[src/rtl/i2c_master.sv]
// ---------------------------------------------------------------------------
// i2c_master
//   Single-byte I2C master. One request moves a START, the 7-bit address plus
//   R/W bit, the address ACK, one data byte (written or read), the data ACK
//   (slave ACK on write, master NACK on read) and a STOP. Every bus bit is a
//   slot of four quarters, each CLK_DIV system clocks long.
//
// Parameters
//   CLK_DIV  system clocks per SCL quarter period (1..255)
//
// Ports
//   CLK     in   system clock, rising edge
//   Reset   in   asynchronous active-low reset
//   Start   in   transaction request, honoured only while Busy=0
//   RW      in   0 = write one byte, 1 = read one byte
//   Addr    in   7-bit slave address
//   WrData  in   byte to write
//   SCL     out  I2C clock towards the slave
//   oSDA    out  SDA towards the slave, 1 = released/high
//   iSDA    in   SDA level returned by the slave (ACK, read data)
//   RdData  out  byte read, valid from Done until the next accepted Start
//   Busy    out  high from the cycle after acceptance until Done
//   Done    out  one-cycle pulse at the end of a transaction
//   AckErr  out  a NACK was seen in the last transaction
// ---------------------------------------------------------------------------
module i2c_master #(
  parameter int CLK_DIV = 4
) (
  input  logic       CLK,
  input  logic       Reset,
  input  logic       Start,
  input  logic       RW,
  input  logic [6:0] Addr,
  input  logic [7:0] WrData,
  output logic       SCL,
  output logic       oSDA,
  input  logic       iSDA,
  output logic [7:0] RdData,
  output logic       Busy,
  output logic       Done,
  output logic       AckErr
);

  localparam logic [3:0] IDLE      = 4'd0;
  localparam logic [3:0] START     = 4'd1;
  localparam logic [3:0] ADDR      = 4'd2;
  localparam logic [3:0] ADDR_ACK  = 4'd3;
  localparam logic [3:0] WDATA     = 4'd4;
  localparam logic [3:0] WDATA_ACK = 4'd5;
  localparam logic [3:0] RDATA     = 4'd6;
  localparam logic [3:0] RNACK     = 4'd7;
  localparam logic [3:0] STOP      = 4'd8;

  localparam logic [7:0] QUARTER_LAST = 8'(CLK_DIV - 1);

  logic [3:0] state;
  logic [3:0] nextState;
  logic [7:0] quarterCnt;
  logic [7:0] nextQuarterCnt;
  logic [1:0] quarter;
  logic [1:0] nextQuarter;
  logic [2:0] bitCnt;
  logic [2:0] nextBitCnt;
  logic [7:0] addrByte;
  logic [7:0] wrByte;
  logic [1:0] busNext;
  logic       accept;
  logic       quarterEnd;
  logic       slotEnd;
  logic       sampleNow;

  // Bus levels {SCL, SDA} for a given position inside a transaction. SCL and
  // oSDA are registered from the position the block is about to enter, so
  // the pins line up exactly with the state and never glitch.
  function automatic logic [1:0] busLevels(
    input logic [3:0] st,
    input logic [1:0] q,
    input logic [2:0] bitIdx,
    input logic [7:0] aByte,
    input logic [7:0] wByte
  );
    logic [1:0] levels;
    levels = 2'b11;
    case (st)
      IDLE:      levels = 2'b11;
      START:     levels = {1'b1, ~q[1]};
      ADDR:      levels = {q[1], aByte[bitIdx]};
      WDATA:     levels = {q[1], wByte[bitIdx]};
      ADDR_ACK,
      WDATA_ACK,
      RDATA,
      RNACK:     levels = {q[1], 1'b1};
      STOP:      levels = {q[1], (q == 2'd3)};
      default:   levels = 2'b11;
    endcase
    return levels;
  endfunction

  assign accept     = (state == IDLE) && Start;
  assign quarterEnd = (quarterCnt == QUARTER_LAST);
  assign slotEnd    = quarterEnd && (quarter == 2'd3);
  assign sampleNow  = (state != IDLE) && quarterEnd && (quarter == 2'd2);

  // Next position in the transaction. The quarter counter runs in every
  // non-idle state, and the state/bit counter only move on the last clock of
  // a slot, which is what keeps SDA changes confined to q0 entry. The ACK
  // decision reads AckErr, which was already updated at the end of q2.
  always_comb begin
    nextState      = state;
    nextQuarterCnt = quarterCnt;
    nextQuarter    = quarter;
    nextBitCnt     = bitCnt;
    if (state == IDLE) begin
      nextQuarterCnt = 8'd0;
      nextQuarter    = 2'd0;
      if (Start) begin
        nextState = START;
      end
    end else begin
      nextQuarterCnt = quarterEnd ? 8'd0 : quarterCnt + 8'd1;
      if (quarterEnd) begin
        nextQuarter = quarter + 2'd1;
      end
      if (slotEnd) begin
        case (state)
          START: begin
            nextState  = ADDR;
            nextBitCnt = 3'd7;
          end
          ADDR: begin
            if (bitCnt == 3'd0) nextState = ADDR_ACK;
            else                nextBitCnt = bitCnt - 3'd1;
          end
          ADDR_ACK: begin
            if (AckErr) begin
              nextState = STOP;
            end else begin
              nextState  = addrByte[0] ? RDATA : WDATA;
              nextBitCnt = 3'd7;
            end
          end
          WDATA: begin
            if (bitCnt == 3'd0) nextState = WDATA_ACK;
            else                nextBitCnt = bitCnt - 3'd1;
          end
          WDATA_ACK: nextState = STOP;
          RDATA: begin
            if (bitCnt == 3'd0) nextState = RNACK;
            else                nextBitCnt = bitCnt - 3'd1;
          end
          RNACK:     nextState = STOP;
          STOP:      nextState = IDLE;
          default:   nextState = IDLE;
        endcase
      end
    end
  end

  assign busNext = busLevels(nextState, nextQuarter, nextBitCnt, addrByte, wrByte);

  // Sequential state. Reset drops straight back to an idle bus with no STOP
  // and no Done. Acceptance latches the request so later input changes are
  // harmless, and clears the previous result. The slave's SDA is sampled on
  // the last clock of q2, well after it had the whole SCL-low time to settle.
  always_ff @(posedge CLK or negedge Reset) begin
    if (!Reset) begin
      state      <= IDLE;
      quarterCnt <= 8'd0;
      quarter    <= 2'd0;
      bitCnt     <= 3'd0;
      addrByte   <= 8'h00;
      wrByte     <= 8'h00;
      SCL        <= 1'b1;
      oSDA       <= 1'b1;
      RdData     <= 8'h00;
      Busy       <= 1'b0;
      Done       <= 1'b0;
      AckErr     <= 1'b0;
    end else begin
      state      <= nextState;
      quarterCnt <= nextQuarterCnt;
      quarter    <= nextQuarter;
      bitCnt     <= nextBitCnt;
      SCL        <= busNext[1];
      oSDA       <= busNext[0];
      Done       <= (state == STOP) && slotEnd;
      if (accept) begin
        addrByte <= {Addr, RW};
        wrByte   <= WrData;
        AckErr   <= 1'b0;
        RdData   <= 8'h00;
        Busy     <= 1'b1;
      end else if ((state == STOP) && slotEnd) begin
        Busy <= 1'b0;
      end
      if (sampleNow) begin
        case (state)
          ADDR_ACK,
          WDATA_ACK: if (iSDA) AckErr <= 1'b1;
          RDATA:     RdData <= {RdData[6:0], iSDA};
          default:   ;
        endcase
      end
    end
  end

endmodule

[config.mk]
export PLATFORM = ihp-sg13g2
export DESIGN_NAME = i2c_master
export DESIGN_NICKNAME = d
export VERILOG_FILES = /design/src/rtl/i2c_master.sv
export SDC_FILE = /design/constraint.sdc
export NUM_CORES = 1
export LEC_CHECK = 0
export BUFFER_PORTS_ARGS = -buffer_cell sg13g2_buf_2
export CORE_ASPECT_RATIO = 0.7
export CORE_MARGIN = 20
export CORE_UTILIZATION = 30
export DETAILED_ROUTE_END_ITERATION = 12
export SYNTH_ARGS = -nofsm -noshare
export SYNTH_HDL_FRONTEND = slang
export SYNTH_SLANG_ARGS = --single-unit
[constraint.sdc]
create_clock -name CLK -period 1.6 [get_ports CLK]
set_clock_uncertainty 0.1 [all_clocks]
set_input_delay 0.16 -clock CLK [delete_from_list [all_inputs] [get_ports CLK]]
set_output_delay 0.16 -clock CLK [all_outputs]
set_load 0.03 [all_outputs]
[ihp-sg13g2_excerpts/config.mk]
# Some lines of ihp-sg13g2/config.mk
# A value set with ?= is a default, which the design's own settings replace.
export DONT_USE_CELLS += \
sg13g2_lgcp_1 \
sg13g2_sighold \
sg13g2_slgcp_1 \
sg13g2_dfrbp_2
export IO_PLACER_V ?= Metal2
export IO_PLACER_H ?= Metal3
export CORE_MARGIN ?= 17.5
export PLACE_DENSITY ?= 0.65
export MIN_ROUTING_LAYER    ?= Metal2
export MAX_ROUTING_LAYER    ?= Metal5
[ihp-sg13g2_excerpts/tech.lef]
# Some lines of ihp-sg13g2/lef/sg13g2_tech.lef
LAYER Metal2
  TYPE ROUTING ;
  DIRECTION VERTICAL ;
  PITCH 0.48 ;
  WIDTH 0.20 ;
END Metal2
LAYER Metal3
  TYPE ROUTING ;
  DIRECTION HORIZONTAL ;
  PITCH 0.42 ;
  WIDTH 0.20 ;
END Metal3
LAYER Metal4
  TYPE ROUTING ;
  DIRECTION VERTICAL ;
  PITCH 0.48 ;
  WIDTH 0.20 ;
END Metal4
LAYER Metal5
  TYPE ROUTING ;
  DIRECTION HORIZONTAL ;
  PITCH 0.42 ;
  WIDTH 0.20 ;
END Metal5
# Some lines of ihp-sg13g2/lef/sg13g2_stdcell.lef
SITE CoreSite
  CLASS CORE ;
  SIZE 0.48 BY 3.78 ;
END CoreSite
[ihp-sg13g2_excerpts/setRC.tcl]
# Some lines of ihp-sg13g2/setRC.tcl
# kohm/um and pF/um, for estimates until the routed wires are extracted.
set_layer_rc -layer Metal2 -resistance 2.53519E-03 -capacitance 1.69121E-04
set_layer_rc -layer Metal3 -resistance 1.54329E-03 -capacitance 1.82832E-04
set_layer_rc -layer Metal4 -resistance 6.31424E-04 -capacitance 1.66454E-04
set_layer_rc -layer Metal5 -resistance 6.84051E-04 -capacitance 8.57431E-05
set_wire_rc -signal -resistance 2.07259E-03 -capacitance 1.73072E-04
set_wire_rc -clock -resistance 2.48603E-03 -capacitance 1.44812E-04
[ihp-sg13g2_excerpts/cells.lib]
/* An excerpt, not the whole library; the values are those that the flow read. Cells: for some kinds
   of gate, the type with the most instances after synthesis (run 1). It also covers part of the
   worst setup path after layout (run 1). Some of that path's arcs have their delay table, with only
   the index points near the path's slews and loads. Further tables are examples, with their first
   few index points only. Everything else is left out. */
/* ihp-sg13g2/lib/sg13g2_stdcell_typ_1p20V_25C.lib */
library (sg13g2_stdcell_typ_1p20V_25C) {
  delay_model : table_lookup;
  capacitive_load_unit (1,pf);
  leakage_power_unit : "1pW";
  time_unit : "1ns";
  voltage_unit : "1V";
  nom_temperature : 25;
  nom_voltage : 1.2;
  operating_conditions (sg13g2_stdcell_typ_1p20V_25C) {
    process : 1;
    temperature : 25;
    voltage : 1.2;
  }
  lu_table_template (TIMING_DELAY_7x7ds1) {
    variable_1 : input_net_transition;
    variable_2 : total_output_net_capacitance;
  }
  power_lut_template (passive_POWER_7x1ds1) {
    variable_1 : input_transition_time;
  }
  cell (sg13g2_a21oi_2) {
    area : 14.5152;
    pin (Y) {
      direction : "output";
      function : "!((A1*A2)+B1)";
      timing () {
        related_pin : "A1";
        timing_sense : negative_unate;
        timing_type : combinational;
        cell_fall (TIMING_DELAY_7x7ds1) {
          index_1 ("0.0966, 0.174");
          index_2 ("0.001, 0.0468");
          values ( \
            "0.0637239, 0.17566", \
            "0.0806653, 0.212489" \
          );
        }
      }
    }
    pin (A1) {
      direction : "input";
      capacitance : 0.00581304;
      rise_capacitance : 0.00575811;
      fall_capacitance : 0.00586796;
    }
    pin (A2) {
      direction : "input";
      capacitance : 0.00608028;
      rise_capacitance : 0.00617136;
      fall_capacitance : 0.0059892;
    }
    pin (B1) {
      direction : "input";
      capacitance : 0.00564011;
      rise_capacitance : 0.00578165;
      fall_capacitance : 0.00549856;
    }
  }
  cell (sg13g2_and3_1) {
    area : 12.7008;
    pin (X) {
      direction : "output";
      function : "(A*B*C)";
      timing () {
        related_pin : "C";
        timing_sense : positive_unate;
        timing_type : combinational;
        cell_fall (TIMING_DELAY_7x7ds1) {
          index_1 ("0.0186, 0.0966");
          index_2 ("0.001, 0.0234");
          values ( \
            "0.0691248, 0.127808", \
            "0.107598, 0.167" \
          );
        }
      }
    }
    pin (A) {
      direction : "input";
      capacitance : 0.00253572;
      rise_capacitance : 0.0025286;
      fall_capacitance : 0.00254283;
    }
    pin (B) {
      direction : "input";
      capacitance : 0.00251441;
      rise_capacitance : 0.00255653;
      fall_capacitance : 0.00247229;
    }
    pin (C) {
      direction : "input";
      capacitance : 0.00252248;
      rise_capacitance : 0.00257661;
      fall_capacitance : 0.00246835;
    }
  }
  cell (sg13g2_buf_1) {
    area : 7.2576;
    pin (X) {
      direction : "output";
      function : "A";
      timing () {
        related_pin : "A";
        timing_sense : positive_unate;
        timing_type : combinational;
        cell_fall (TIMING_DELAY_7x7ds1) {
          index_1 ("0.0186, 0.0966");
          index_2 ("0.001, 0.0234");
          values ( \
            "0.0526983, 0.107891", \
            "0.0854813, 0.142136" \
          );
        }
      }
    }
    pin (A) {
      direction : "input";
      capacitance : 0.00226339;
      rise_capacitance : 0.00229273;
      fall_capacitance : 0.00223405;
    }
  }
  cell (sg13g2_dfrbpq_1) {
    area : 48.9888;
    cell_leakage_power : 510.516;
    pin (Q) {
      direction : "output";
      function : "IQ";
    }
    pin (CLK) {
      direction : "input";
      capacitance : 0.00276968;
      rise_capacitance : 0.00296935;
      fall_capacitance : 0.00253673;
      internal_power () {
        rise_power (passive_POWER_7x1ds1) {
          index_1 ("0.0186, 0.0966");
          values ( \
            "0.0110468, 0.0106605" \
          );
        }
      }
    }
    pin (D) {
      direction : "input";
      capacitance : 0.00141962;
      rise_capacitance : 0.00140953;
      fall_capacitance : 0.00142972;
    }
    pin (RESET_B) {
      direction : "input";
      capacitance : 0.00508666;
      rise_capacitance : 0.00509659;
      fall_capacitance : 0.00507838;
    }
    ff (IQ,IQN) {
      clear : "RESET_B'";
      clocked_on : "CLK";
      next_state : "D";
    }
  }
  cell (sg13g2_dfrbpq_2) {
    area : 50.8032;
    pin (Q) {
      direction : "output";
      function : "IQ";
      timing () {
        related_pin : "CLK";
        timing_sense : non_unate;
        timing_type : rising_edge;
        cell_fall (TIMING_DELAY_7x7ds1) {
          index_1 ("0.0186, 0.0966, 0.174");
          index_2 ("0.001, 0.0468");
          values ( \
            "0.166796, 0.229169", \
            "0.204373, 0.266674", \
            "0.229688, 0.291984" \
          );
        }
      }
    }
    pin (CLK) {
      direction : "input";
      capacitance : 0.00277906;
      rise_capacitance : 0.00297907;
      fall_capacitance : 0.00254571;
    }
    pin (D) {
      direction : "input";
      capacitance : 0.00142328;
      rise_capacitance : 0.00141333;
      fall_capacitance : 0.00143324;
    }
    pin (RESET_B) {
      direction : "input";
      capacitance : 0.00513072;
      rise_capacitance : 0.00514108;
      fall_capacitance : 0.00512209;
    }
    ff (IQ,IQN) {
      clear : "RESET_B'";
      clocked_on : "CLK";
      next_state : "D";
    }
  }
  cell (sg13g2_mux2_1) {
    area : 18.144;
    cell_leakage_power : 246.339;
    pin (X) {
      direction : "output";
      function : "(!S*A0)+(S*A1)";
    }
    pin (A0) {
      direction : "input";
      capacitance : 0.00278055;
      rise_capacitance : 0.00282301;
      fall_capacitance : 0.00273808;
    }
    pin (A1) {
      direction : "input";
      capacitance : 0.00288461;
      rise_capacitance : 0.0029269;
      fall_capacitance : 0.00284232;
    }
    pin (S) {
      direction : "input";
      capacitance : 0.00505031;
      rise_capacitance : 0.00509659;
      fall_capacitance : 0.00500403;
    }
  }
  cell (sg13g2_nand3_1) {
    area : 9.072;
    cell_leakage_power : 87.1848;
    pin (Y) {
      direction : "output";
      function : "!(A*B*C)";
      timing () {
        related_pin : "B";
        timing_sense : negative_unate;
        timing_type : combinational;
        cell_rise (TIMING_DELAY_7x7ds1) {
          index_1 ("0.0186, 0.0966");
          index_2 ("0.001, 0.0234");
          values ( \
            "0.0295372, 0.0930953", \
            "0.057047, 0.136423" \
          );
        }
      }
    }
    pin (A) {
      direction : "input";
      capacitance : 0.00287977;
      rise_capacitance : 0.00291574;
      fall_capacitance : 0.0028438;
    }
    pin (B) {
      direction : "input";
      capacitance : 0.00300949;
      rise_capacitance : 0.00311491;
      fall_capacitance : 0.00290407;
    }
    pin (C) {
      direction : "input";
      capacitance : 0.00297917;
      rise_capacitance : 0.00310025;
      fall_capacitance : 0.00285809;
    }
  }
  cell (sg13g2_o21ai_1) {
    area : 9.072;
    cell_leakage_power : 126.64;
    pin (Y) {
      direction : "output";
      function : "!((A1+A2)*B1)";
      timing () {
        related_pin : "A2";
        timing_sense : negative_unate;
        timing_type : combinational;
        cell_rise (TIMING_DELAY_7x7ds1) {
          index_1 ("0.0186, 0.0966");
          index_2 ("0.001, 0.0234, 0.039");
          values ( \
            "0.0584838, 0.216364, 0.323736", \
            "0.0878974, 0.251992, 0.359716" \
          );
        }
      }
    }
    pin (A1) {
      direction : "input";
      capacitance : 0.00337155;
      rise_capacitance : 0.00346418;
      fall_capacitance : 0.00327892;
    }
    pin (A2) {
      direction : "input";
      capacitance : 0.0033406;
      rise_capacitance : 0.00352754;
      fall_capacitance : 0.00315366;
    }
    pin (B1) {
      direction : "input";
      capacitance : 0.00320963;
      rise_capacitance : 0.00329962;
      fall_capacitance : 0.00311964;
    }
  }
  cell (sg13g2_or4_1) {
    area : 14.5152;
    pin (X) {
      direction : "output";
      function : "(A+B+C+D)";
      timing () {
        related_pin : "C";
        timing_sense : positive_unate;
        timing_type : combinational;
        cell_fall (TIMING_DELAY_7x7ds1) {
          index_1 ("0.0186, 0.0966");
          index_2 ("0.001, 0.0234, 0.039");
          values ( \
            "0.166238, 0.252877, 0.294672", \
            "0.191865, 0.279143, 0.320768" \
          );
        }
      }
    }
    pin (A) {
      direction : "input";
      capacitance : 0.00258785;
      rise_capacitance : 0.00260102;
      fall_capacitance : 0.00257468;
    }
    pin (B) {
      direction : "input";
      capacitance : 0.00249715;
      rise_capacitance : 0.00253225;
      fall_capacitance : 0.00246206;
    }
    pin (C) {
      direction : "input";
      capacitance : 0.00246439;
      rise_capacitance : 0.00251537;
      fall_capacitance : 0.00241342;
    }
    pin (D) {
      direction : "input";
      capacitance : 0.00238229;
      rise_capacitance : 0.00248657;
      fall_capacitance : 0.00227801;
    }
  }
}
==> After elaboration in Yosys (flattened, before gate mapping) <==
Cells that the tools add are included.
W data, S select, Z words.
{ "word_totals": {"output_inout_bits": 13, "input_bits": 20, "word_cells": 82, "register_bits": 46} }
{ "classes": {"order_cmp": 1, "addsub": 3, "n_mux": 32, "reduce_logical": 13, "bitwise_logic": 1, "n_eq_ne": 20} }
{ "op_table": {"columns": ["operator", "count"], "rows": [
  ["$mux W8", 5],
  ["$eq A4 B3 Y1 const B", 8],
  ["$mux W4", 7],
  ["$pmux W4 S6", 1],
  ["$eq A4 B2 Y1 const B", 4],
  ["$mux W3", 4],
  ["$pmux W2 S5", 1],
  ["$pmux W3 S3", 1],
  ["$add A8 B1 Y8 const B", 1],
  ["$eq A4 B1 Y1 const B", 2],
  ["$eq A4 B4 Y1 const B", 2],
  ["$eq A8 B2 Y1 const B", 1],
  ["$mux W1", 8],
  ["$bmux W1 S3", 2],
  ["$eq A2 B2 Y1 const B", 3],
  ["$mux W2", 3],
  ["$logic_and A1 B1 Y1", 5],
  ["$logic_not A4 Y1", 1],
  ["$lt A3 B4 Y1 const B", 1],
  ["$reduce_bool A4 Y1", 1],
  ["$reduce_or A2 Y1", 2],
  ["$reduce_or A4 Y1", 1],
  ["$logic_not A3 Y1", 1],
  ["$reduce_or A3 Y1", 1],
  ["other kinds (4)", 4]
]} }

==> Logic depth before layout (Yosys ltp) <==
Gate-level depths: netlist (run 1).
{ "logic_depth": {"depth_word": 8, "depth_mapped": 10, "ltp_nobuf": 9} }

==> Worst setup path after synthesis (run 1) <==
OpenSTA, ideal clock, no wires.
{ "synth_timing": {"path_type": "reg2reg", "from": "register quarterCnt[4]", "to": "register oSDA", "t_required_ns": 1.380, "synth_period_minus_slack_ns": 1.728, "setup_slack_ns": -0.128, "stages_incl_launch_ff": 11, "n_path_buf": 1, "t_arrival_ns": 1.508, "setup_time_ns": 0.120, "cell_sequence": "dfrbpq_1 > or4_1 > or4_1 > buf_4 > or2_1 > a221oi_1 > inv_2 > and2_1 > a221oi_1 > o21ai_1 > nand3_1"} }
{ "synth_between": {"elab_chain_cells": 7, "elab_cells_between_ends": 24, "cone_classes": "10 x eq/ne; 11 x mux; 1 x bitwise; 2 x reduce/logical"} }
{ "synth_rtl": {"columns": ["element", "line", "text"], "rows": [
  ["from (decl)", "58", "logic [7:0] quarterCnt;"],
  ["from (signal assigned)", "181", "quarterCnt <= nextQuarterCnt;"],
  ["$eq A8 B2 Y1 (*)", "100", "assign quarterEnd = (quarterCnt == QUARTER_LAST);"],
  ["$logic_and A1 B1 Y1 (*)", "101", "assign slotEnd = quarterEnd && (quarter == 2'd3);"],
  ["$mux W3 (*)", "124", "if (slotEnd) begin"],
  ["$mux W3 (*)", "113", "if (state == IDLE) begin"],
  ["via nextBitCnt[1]", "63", "logic [2:0] nextBitCnt;"],
  ["$bmux W1 S3 (on tied branches)", "88, 87", null],
  ["$mux W1 (on tied branches)", "88, 87", null],
  ["$pmux W2 S5 (*)", "84", "case (st)"],
  ["to (signal assigned)", "185", "oSDA <= busNext[0];"],
  ["to (decl)", "36", "output logic oSDA,"]
]} }
The timed path passes the listed nets; every way through them passes the cells marked *. The select of a mux whose other input is x is not followed.
A chain may end at the register's enable or synchronous reset.

==> Worst setup path in the final report (run 1) <==
{ "layout_timing": {"from": "register quarterCnt[7]", "to": "register oSDA"} }
{ "layout_between": {"elab_chain_cells": 7, "elab_cells_between_ends": 24, "cone_classes": "10 x eq/ne; 11 x mux; 1 x bitwise; 2 x reduce/logical"} }
{ "layout_rtl": {"columns": ["element", "line", "text"], "rows": [
  ["$eq A8 B2 Y1 (*)", "100", null],
  ["$logic_and A1 B1 Y1", "101", null],
  ["$mux W3 / $mux W4 (equally long branches)", "124", null],
  ["$mux W3 / $mux W4 (equally long branches)", "113", null],
  ["$bmux W1 S3, or another cell as far along", "88", "WDATA: levels = {q[1], wByte[bitIdx]};"],
  ["$mux W1 (implied by the code), or another cell as far along", "88", null],
  ["$pmux W2 S5 (*)", "84", null]
]} }
Every way passes the cells marked *; elsewhere a longest branch is shown, timed or not. The select of a mux whose other input is x is not followed.

==> Use of the excerpt's cells after synthesis (run 1) <==
{ "synth_cells_by_type": {"columns": ["lib_cell", "count", "total_area_um2"], "rows": [
  ["dfrbpq_1", 46, 2253.5],
  ["mux2_1", 23, 417.3],
  ["nand3_1", 22, 199.6],
  ["o21ai_1", 22, 199.6],
  ["buf_1", 10, 72.6],
  ["or4_1", 3, 43.5],
  ["and3_1", 1, 12.7],
  ["types not in the excerpt (23)", 113, 1030.5],
  ["total", 240, 4229.3]
]} }

==> Cell delays on the worst setup path of the routed design (run 1) <==
With extracted wires. A load is pins plus wire; the timer also models wire resistance, so a delay can differ from the table's value at that load.
{ "layout_path_start": {"path_type": "reg2reg", "launch_clk_at_ns": 0.1708} }
{ "layout_arcs": {"columns": ["lib_cell", "arc", "edges", "input_wire_delay_ns", "input_slew_ns", "load_cap_pF", "arc_delay_ns"], "rows": [
  ["dfrbpq_2", "CLK->Q", "rise->fall", 0.0000, 0.0283, 0.0078, 0.1808],
  ["or4_1", "B->X", "fall->fall", 0.0001, 0.0263, 0.0086, 0.2132],
  ["buf_2", "A->X", "fall->fall", 0.0001, 0.0578, 0.0114, 0.0934],
  ["buf_1", "A->X", "fall->fall", 0.0001, 0.0309, 0.0073, 0.0735],
  ["or4_1", "C->X", "fall->fall", 0.0000, 0.0320, 0.0074, 0.1954],
  ["a21o_1", "B1->X", "fall->fall", 0.0001, 0.0542, 0.0104, 0.1322],
  ["buf_2", "A->X", "fall->fall", 0.0001, 0.0491, 0.0231, 0.1051],
  ["and3_1", "C->X", "fall->fall", 0.0001, 0.0476, 0.0058, 0.0961],
  ["o21ai_1", "A2->Y", "fall->rise", 0.0000, 0.0301, 0.0091, 0.1202],
  ["a21oi_2", "A1->Y", "rise->fall", 0.0001, 0.1229, 0.0029, 0.0744],
  ["nand3b_1", "A_N->Y", "fall->fall", 0.0000, 0.0468, 0.0033, 0.1015],
  ["nand3_1", "B->Y", "fall->rise", 0.0000, 0.0567, 0.0034, 0.0506]
]} }
{ "layout_capture": {"t_arrival_ns": 1.6078, "t_required_ns": 1.5516, "setup_slack_ns": -0.0562} }

==> flow_summary_export.csv, run 1 <==
group,metric,value,unit
sta,worstMarginPinSlew,0.2714,ns
logic_synthesis,synth_mux_area_share,9.867,%
logic_synthesis,synth-compound-area-share,9.566,%
sta,drv_slew,0,
global_route,antenna_found_initial,0,
placed_design,portBuffers,32,
cts,cts_hold_buffers,0,
pwr,peakVddDrop,6843,uV
logic_synthesis,netlist_area,4229,um2
critical_path,startpoint_type,"flop",
sta,fin_crit,1.656,ns
logic_synthesis,synth_cell_types,30,
final_layout,drive_gt1_share,20.83,%
critical_path,crit_family,"simple AND/OR/NAND/NOR gates",
critical_path,crit_buf_inv,3,
pwr,p_seq_share,65.7,%
drt,first_pass_iters,4,
sta,setup_viol,2,
logic_synthesis,synth_xor_area_share,2.746,%
floorplanning,core-area,13380,um2
final_layout,syn_to_final_growth,23.12,%
cts,clk_latency,0.17,ns
logic_synthesis,yosysSeqAreaShare,53.28,%
hold_path,min_to,"addrByte[4]$_DFFE_PN0P_",
sta,drv_fanout,0,
floorplanning,die_x,181.9,um
drt,drc,0,
drt,antenna_left,0,
drt,vias_per_cell,5.875,
critical_path,end_kind,"flop",
cts,cts_buffer_depth,2,
sta,fmax,603.8,MHz
final_layout,layout_common_cells,"50 x buf_1, 44 x buf_2, 41 x dfrbpq_1, 23 x mux2_1",
logic_synthesis,synth.avg_cell_area,17.62,um2
global_route,grt-ovfl-total,0,
placed_design,place_area,4785,um2
global_route,grt_max_degree,9,
hold_path,min_from,"Addr[3]",
pwr,fin_total_pwr,2.293,mW
floorplanning,tapCellCount,0,
floorplanning,io_pins,33,
placed_design,gp_congestion,0.4920,
critical_path,r2r_start,"quarterCnt[7]$_DFF_PN0_",
sta,final_hold_viol_count,0,
critical_path,worstPathRequired,1.55,ns
job,maxCapViolations,0,
drt,via_count,1974,
hold_path,worstHoldPathCells,2,
final_layout,fin_area,5207,um2
outcome,status,"complete, but fails checks",
placed_design,place_hpwl,6367,um
critical_path,r2r_cells,11,
sta,setup_slack,-0.05622,ns
critical_path,crit_slowest_cell,"or4_1",
cts,root_buffer,"buf_8",
cts,cts_tree,"done",
cts,cts_made_buffers,9,
floorplanning,rows,25,
critical_path,critPathKind,"flop to flop",
logic_synthesis,synth_nets,260,
sta,rsz0062_at_grt,"yes",
global_route,groute.usage.overall,4.472,%
cts,cts.sinks,46,
pwr,p_clk_share,32.6,%
pwr,sw_frac_of_total,13.78,%
drt,wl_per_cell,24.34,um
critical_path,reg2reg_to,"oSDA$_DFF_PN1_",
pwr,leakage,540.9,nW
final_layout,nets,351,
cts,clk_transition_reported_paths,0.03,ns
hold_path,min_path_type,"input pin to flop",
final_layout,final_common_cell,"buf_1",
critical_path,cp_max_fo,6,
pwr,p_sw,0.3160,mW
outcome,violations,"setup timing",
logic_synthesis,synth_comb_area_leader,"simple AND/OR/NAND/NOR gates",
logic_synthesis,yosys.area_share.simple,19.86,%
logic_synthesis,synth_warnings,1,
logic_synthesis,ys_ff_latch,46,
floorplanning,start_util,31.61,%
global_route,grt_pass1_wl,12870,um
critical_path,critical_path.cell_chain,"or4_1 > buf_2 > buf_1 > or4_1 > a21o_1 > buf_2 > and3_1 > o21ai_1 > a21oi_2 > nand3b_1 > nand3_1",
floorplanning,dieArea,25350,um2
sta,fin_setup_tns,-0.07345,ns
sta,relSlewSlack,89.17,%
critical_path,slowest_delay,0.21,ns
sta,period_share,103.5,%
pwr,p_per_area,440.3,nW/um2
pwr,p_int,1.976,mW
drt,drt_iter0_markers,104,
pwr,combPwrFrac,1.7,%
logic_synthesis,synthCells,240,
cts,htreeDepth,3,
floorplanning,dieHeight,139.3,um
final_layout,diodes,0,
critical_path,critPathArrivalTime,1.61,ns
drt,wl,8179,um
global_route,grt_pass1_vias,2142,
critical_path,r2r_slack,-0.06,ns
metrics by stage:
stage / worst slack (ns) / cells / util, % / hold slack [ns]
2_1_floorplan: -0.06371 / 240 / - / 0.1570
3_3_place_gp: 0.01610 / 304 / 35.76 / 0.1790
3_5_place_dp: -0.05300 / 304 / 35.76 / 0.1862
4_1_cts: -0.03557 / 331 / 38.41 / 0.06491
5_1_grt: -0.1553 / 336 / 38.92 / 0.05629
6_report: -0.05622 / 336 / 38.92 / 0.07666
kinds of logic (layout without fill, tap and decap cells):
group           count (synthesis)  count (layout)
mux                            23              23
flops                          46              46
buf+inv                        31             127
simple gates                   90              90
xor+xnor                        8               8
compound gates                 42              42
worst max-delay path by stage:
stage	startpoint	end	slack (ns)	cells after the start
finish	quarterCnt[7]$_DFF_PN0_	oSDA$_DFF_PN1_	-0.06	11
global route	quarterCnt[7]$_DFF_PN0_	oSDA$_DFF_PN1_	-0.16	10
CTS	quarterCnt[2]$_DFF_PN0_	oSDA$_DFF_PN1_	-0.04	10
detailed placement	quarterCnt[7]$_DFF_PN0_	oSDA$_DFF_PN1_	-0.05	10
global placement	quarterCnt[7]$_DFF_PN0_	oSDA$_DFF_PN1_	0.02	10
floorplan	quarterCnt[7]$_DFF_PN0_	oSDA$_DFF_PN1_	-0.06	10
cell usage after synthesis (all sizes together):
master,number,area [um2]
nor2,17,123.4
dfrbpq,46,2253
a21oi,14,127.0
a21o,3,38.10
a22oi,1,10.85
nor3,3,27.22
or4,4,59.88
buf,11,87.09
a221oi,2,29.03
nand3b,4,50.80
xnor2,4,58.06
inv,20,110.7
nand2,11,87.09
or2,6,54.43
and2,5,45.36
nand3,22,199.6
mux2,23,417.3
xor2,4,58.06
or3,2,27.22
o21ai,22,199.6
and3,1,12.70
nand4,4,43.55
nand2b,5,45.36
nor4,5,54.43
nor2b,1,9.072
flip-flops by register name (all words and copies together) (netlist names), 2 cells and up:
signal,count
quarterCnt,8
wrByte,8
addrByte,8
bitCnt,3
RdData,8
quarter,2
state,4
routing by layer:
layer   wire, um  GRT usage (%)
Metal5         0              0
Metal4        93              0
Metal3      4203          8.504
Metal2      3882          9.446
layout make-up:
class / count / area (um2)
Clock buffer: 14 / 248.6
Multi-Input combinational cell: 163 / 1807
Clock inverter: 2 / 10.89
Inverter: 20 / 114.3
Timing Repair Buffer: 91 / 763.9
Fill cell: 830 / 8174
Sequential cell: 46 / 2263
power by group through the flow:
stage | Sequential (mW) | Combinational (mW) | Clock, mW
floorplan | 1.52 | 0.00103 | 0
global placement | 1.52 | 0.0399 | 0
detailed placement | 1.52 | 0.0402 | 0
CTS | 1.51 | 0.0402 | 0.763
global route | 1.51 | 0.0430 | 0.801
finish | 1.51 | 0.0390 | 0.746
timing repair:
item,4_1_cts,5_1_grt
setup buffers,11,5
setup endpoints to repair,1,3
gates resized for setup,6,8
pin swaps,7,8
Power figures use the tool's default switching activity.
==> run 2, diff against run 1 <==
Clock period 1.6 ns to 1.4 ns, I/O delays scaled along.
==> flow_summary_export.csv, run 2 (same netlist as run 1, synthesis figures left out) <==
group,metric,value,unit
sta,period_share,118.7,%
pwr,p_per_area,477.0,nW/um2
sta,timing.hold.ws,0.05730,ns
floorplanning,start_util,31.61,%
critical_path,reg2reg_to,"oSDA$_DFF_PN1_",
final_layout,syn_to_final_growth,29.26,%
cts,root_buffer,"buf_8",
floorplanning,tapCellCount,0,
floorplanning,io_pins,33,
sta,drv_fanout,0,
drt,drc,0,
cts,cts_made_buffers,9,
drt,wl,8360,um
critical_path,r2r_slack,-0.26,ns
placed_design,gp_congestion,0.4893,
critical_path,critPathArrivalTime,1.61,ns
drt,first_pass_iters,4,
global_route,groute.usage.overall,4.692,%
global_route,grt_max_degree,9,
critical_path,worstPathRequired,1.35,ns
drt,drt_iter0_markers,123,
final_layout,final_common_cell,"buf_1",
placed_design,place_hpwl,6478,um
cts,cts_tree,"done",
final_layout,layout_common_cells,"67 x buf_1, 50 x buf_2, 43 x dfrbpq_1, 23 x mux2_1",
floorplanning,die_x,181.9,um
drt,via_count,2074,
placed_design,place_area,5037,um2
final_layout,final_cells,362,
outcome,violations,"setup timing",
global_route,antenna_found_initial,0,
pwr,fin_total_pwr,2.608,mW
sta,rsz0062_at_grt,"yes",
final_layout,fin_area,5467,um2
job,maxCapViolations,0,
sta,fin_setup_tns,-0.3950,ns
critical_path,end_kind,"flop",
global_route,grt_pass1_wl,13430,um
placed_design,post-place-cells,337,
critical_path,crit_path_end,"oSDA$_DFF_PN1_",
drt,antenna_left,0,
critical_path,critPathKind,"flop to flop",
pwr,leakage,519.2,nW
drt,wl_per_cell,23.09,um
drt,wl_metal3,4137,um
drt,routed-wl-metal4,158,um
floorplanning,rows,25,
final_layout,diodes,0,
sta,final_hold_viol_count,0,
sta,fin_crit,1.662,ns
sta,drv_slew,0,
cts,cts.sinks,46,
sta,worstMarginPinSlew,0.2391,ns
sta,setup_viol,6,
drt,drt-metal2-wl,4030,um
sta,relSlewSlack,90.46,%
final_layout,fin_util,40.85,%
global_route,grt-ovfl-total,0,
critical_path,r2r_start,"quarterCnt[7]$_DFF_PN0_",
final_layout,nets,378,
floorplanning,dieHeight,139.3,um
floorplanning,dieArea,25350,um2
global_route,grt_pass1_vias,2247,
drt,vias_per_cell,5.729,
drt,highest_layer,"Metal5",
sta,setup_slack,-0.2624,ns
placed_design,dp_worst_setup_slack,-0.2361,ns
cts,cts_buffer_depth,2,
floorplanning,core-area,13380,um2
placed_design,portBuffers,32,
critical_path,cp-startpoint,"quarterCnt[7]$_DFF_PN0_",
cts,htreeDepth,3,
cts,clk_latency,0.17,ns
sta,fmax,601.5,MHz
pwr,peakVddDrop,5632,uV
final_layout,drive_gt1_share,22.10,%
cts,cts_hold_buffers,0,
cts,clk_transition_reported_paths,0.03,ns
critical_path,cp_max_fo,4,
critical_path,startpoint_type,"flop",
critical_path,r2r_cells,10,
hold_path,min_path_type,"input pin to flop",
outcome,status,"complete, but fails checks",
run 2: worst min path at each step:
stage | startpoint | end | slack [ns] | cells past startpoint
final | Addr[3] | addrByte[4]$_DFFE_PN0P_ | 0.06 | 2
after global routing | Addr[3] | addrByte[4]$_DFFE_PN0P_ | 0.04 | 2
after CTS | Addr[3] | addrByte[4]$_DFFE_PN0P_ | 0.04 | 2
after detailed placement | Busy$_DFFE_PN0P_ | Busy$_DFFE_PN0P_ | 0.19 | 2
after global placement | RdData[7]$_DFF_PN0_ | RdData[7]$_DFF_PN0_ | 0.18 | 2
after floorplan | Reset | AckErr$_DFF_PN0_ | 0.14 | 0
run 2: layout make-up:
class | count | area [um2]
repair buffers | 118 | 1011
flip-flops and latches | 46 | 2259
clock inverters | 2 | 10.89
multi-input cells | 163 | 1831
clock buffers | 13 | 241.3
fillers | 854 | 7914
inverters | 20 | 114.3
run 2: report_power, final:
part	total, mW	switching, mW	internal (mW)
clock	0.842	0.332	0.509
combinational	0.0437	0.0248	0.0188
sequential	1.72	0.000745	1.72
run 2: routing by layer:
| layer | vias to the layer above | global-route usage, % |
|---|---|---|
| Metal1 | 1109 | - |
| Metal2 | 926 | 10.30 |
| Metal3 | 37 | 8.626 |
| Metal4 | 2 | 0 |
| Metal5 | - | 0 |
run 2: critical path, stage by stage, from the launching register on:
cell      delay [ns]
dfrbpq_2        0.18
or4_1           0.23
or4_1           0.21
or2_1           0.13
a221oi_1        0.14
buf_2           0.13
buf_2           0.08
buf_1           0.08
a21oi_2         0.07
o21ai_1         0.10
nand3_1         0.08
run 2: what timing repair did:
action / in CTS / in global routing
cloned: 0 / 0
setup buffers: 15 / 2
endpoints found under the setup margin: 25 / 35
pin swaps: 11 / 6
resized for setup: 10 / 13
==> run 3, diff against run 2 <==
Settings changed: BUFFER_PORTS_ARGS -buffer_cell sg13g2_buf_2 to not set, DONT_BUFFER_PORTS set to 1.
==> flow_summary_export.csv, run 3 (same netlist as run 1, synthesis figures left out) <==
group,metric,value,unit
final_layout,layout_common_cells,"67 x buf_1, 44 x dfrbpq_1, 23 x mux2_1, 22 x o21ai_1, 22 x nand3_1",
pwr,p_per_area,482.0,nW/um2
floorplanning,core-area,13380,um2
sta,rsz0062_at_grt,"yes",
placed_design,post-place-cells,296,
global_route,groute.usage.overall,4.464,%
floorplanning,tapCellCount,0,
cts,cts_tree,"done",
drt,wl_per_cell,23.93,um
cts,cts_made_buffers,9,
drt,wl,8353,um
cts,clk_latency,0.18,ns
cts,root_buffer,"buf_8",
cts,cts_buffer_depth,2,
drt,vias_per_cell,5.734,
pwr,p_sw,0.3691,mW
global_route,grt_max_degree,35,
sta,final_hold_viol_count,0,
drt,first_pass_iters,4,
final_layout,final_common_cell,"buf_1",
cts,htreeDepth,3,
final_layout,final_cells,349,
pwr,p_clk_share,32.6,%
outcome,status,"complete, but fails checks",
floorplanning,start_util,31.61,%
pwr,p_int,2.270,mW
global_route,antenna_found_initial,0,
sta,setup_viol,10,
sta,drv_fanout,0,
critical_path,critPathKind,"flop to flop",
sta,timing.hold.ws,0.06888,ns
final_layout,drive_gt1_share,12.89,%
pwr,leakage,527.0,nW
critical_path,cp_max_fo,5,
sta,relSlewSlack,89.12,%
placed_design,dp_worst_setup_slack,-0.2491,ns
floorplanning,dieArea,25350,um2
global_route,grt-ovfl-total,0,
job,maxCapViolations,0,
outcome,violations,"setup timing",
placed_design,gp_congestion,0.4906,
sta,fin_setup_tns,-0.9187,ns
cts,clk_transition_reported_paths,0.03,ns
placed_design,portBuffers,0,
sta,setup_slack,-0.2592,ns
floorplanning,io_pins,33,
pwr,sw_frac_of_total,13.98,%
drt,drt-metal2-wl,4055,um
global_route,grt_pass1_vias,2152,
critical_path,critPathArrivalTime,1.61,ns
drt,via_count,2001,
pwr,peakVddDrop,17540,uV
drt,drc,0,
sta,period_share,118.5,%
final_layout,fillerInstances,829,
sta,fmax,602.7,MHz
drt,antenna_left,0,
pwr,combPwrFrac,2.2,%
sta,drv_slew,0,
drt,routed-wl-metal4,70,um
sta,fin_crit,1.659,ns
final_layout,syn_to_final_growth,29.47,%
global_route,grt_pass1_wl,12830,um
final_layout,nets,364,
placed_design,place_hpwl,6071,um
sta,worstMarginPinSlew,0.2728,ns
placed_design,place_area,4678,um2
drt,wl_metal3,4227,um
floorplanning,die_x,181.9,um
critical_path,end_kind,"flop",
floorplanning,rows,25,
floorplanning,dieHeight,139.3,um
cts,cts.sinks,46,
hold_path,min_path_type,"input pin to flop",
final_layout,diodes,0,
pwr,p_seq_share,65.3,%
final_layout,fin_area,5476,um2
critical_path,startpoint_type,"flop",
critical_path,worstPathRequired,1.35,ns
drt,drt_iter0_markers,108,
==> run 3: cell types whose count changed in the layout (fill, tap and decap cells not counted), sizes merged <==
cell         change
dlygate4sd3     +19
buf             -32
==> run 3: power by group through the flow <==
stage                     registers, mW  clock network [mW]  logic, mW
after floorplan                    1.74                   0    0.00118
after global placement             1.74                   0    0.00131
after detailed placement           1.74                   0    0.00144
after CTS                          1.72               0.885     0.0527
after global routing               1.72               0.925     0.0626
final                              1.72               0.859     0.0570
==> run 3: final cells by class <==
cell class / count / area, um2 / share of cell area [%]
Clock buffer: 14 / 248.6 / 4.539
Timing Repair Buffer: 104 / 1025 / 18.72
Inverter: 20 / 114.3 / 2.087
Sequential cell: 46 / 2257 / 41.22
Clock inverter: 2 / 10.89 / 0.1988
Multi-Input combinational cell: 163 / 1820 / 33.23
==> run 3: layer usage <==
layer   up-vias  GRT usage (%)  part of all wire, %
Metal2      899          9.482                   49
Metal4        0              0                 0.84
Metal3       16          8.450                   51
Metal1     1086              -                    -
Metal5        -              0                    0
==> run 3: through the flow <==
step | power (mW) | util (%)
after floorplan | 1.741 | -
after global placement | 1.741 | 34.96
after detailed placement | 1.741 | 34.96
after CTS | 2.662 | 39.88
after global routing | 2.709 | 40.92
final | 2.640 | 40.92
==> run 3: final timing paths <==
path                                          from  depth (start not counted)  slack [ns]                       to
setup / recovery           quarterCnt[5]$_DFF_PN0_                         10       -0.26           oSDA$_DFF_PN1_
hold / removal                                iSDA                          4        0.07         AckErr$_DFF_PN0_
setup reg to reg           quarterCnt[5]$_DFF_PN0_                         10       -0.26           oSDA$_DFF_PN1_
hold reg to reg            addrByte[3]$_DFFE_PN0P_                          1        0.22  addrByte[3]$_DFFE_PN0P_
max in group asynchronous                    Reset                          3        0.24    wrByte[6]$_DFFE_PN0P_
min in group asynchronous                    Reset                          2        0.51  addrByte[3]$_DFFE_PN0P_
==> run 3: critical path, stage by stage, from the launching register on <==
cell      delay [ns]
dfrbpq_2        0.18
or4_1           0.21
or4_1           0.25
or2_1           0.14
a221oi_1        0.15
buf_2           0.13
inv_4           0.04
a21o_1          0.10
a21oi_1         0.07
nand3b_1        0.08
nand3_1         0.08
==> run 3: repair_timing <==
| item | in CTS | in global routing |
|---|---|---|
| hold endpoints to repair | 29 | 0 |
| setup buffers | 7 | 6 |
| hold buffers | 19 | 0 |
| endpoints found under the setup margin | 18 | 28 |
| cloned | 0 | 0 |
| pin swaps | 4 | 8 |
| gates resized for setup | 8 | 14 |
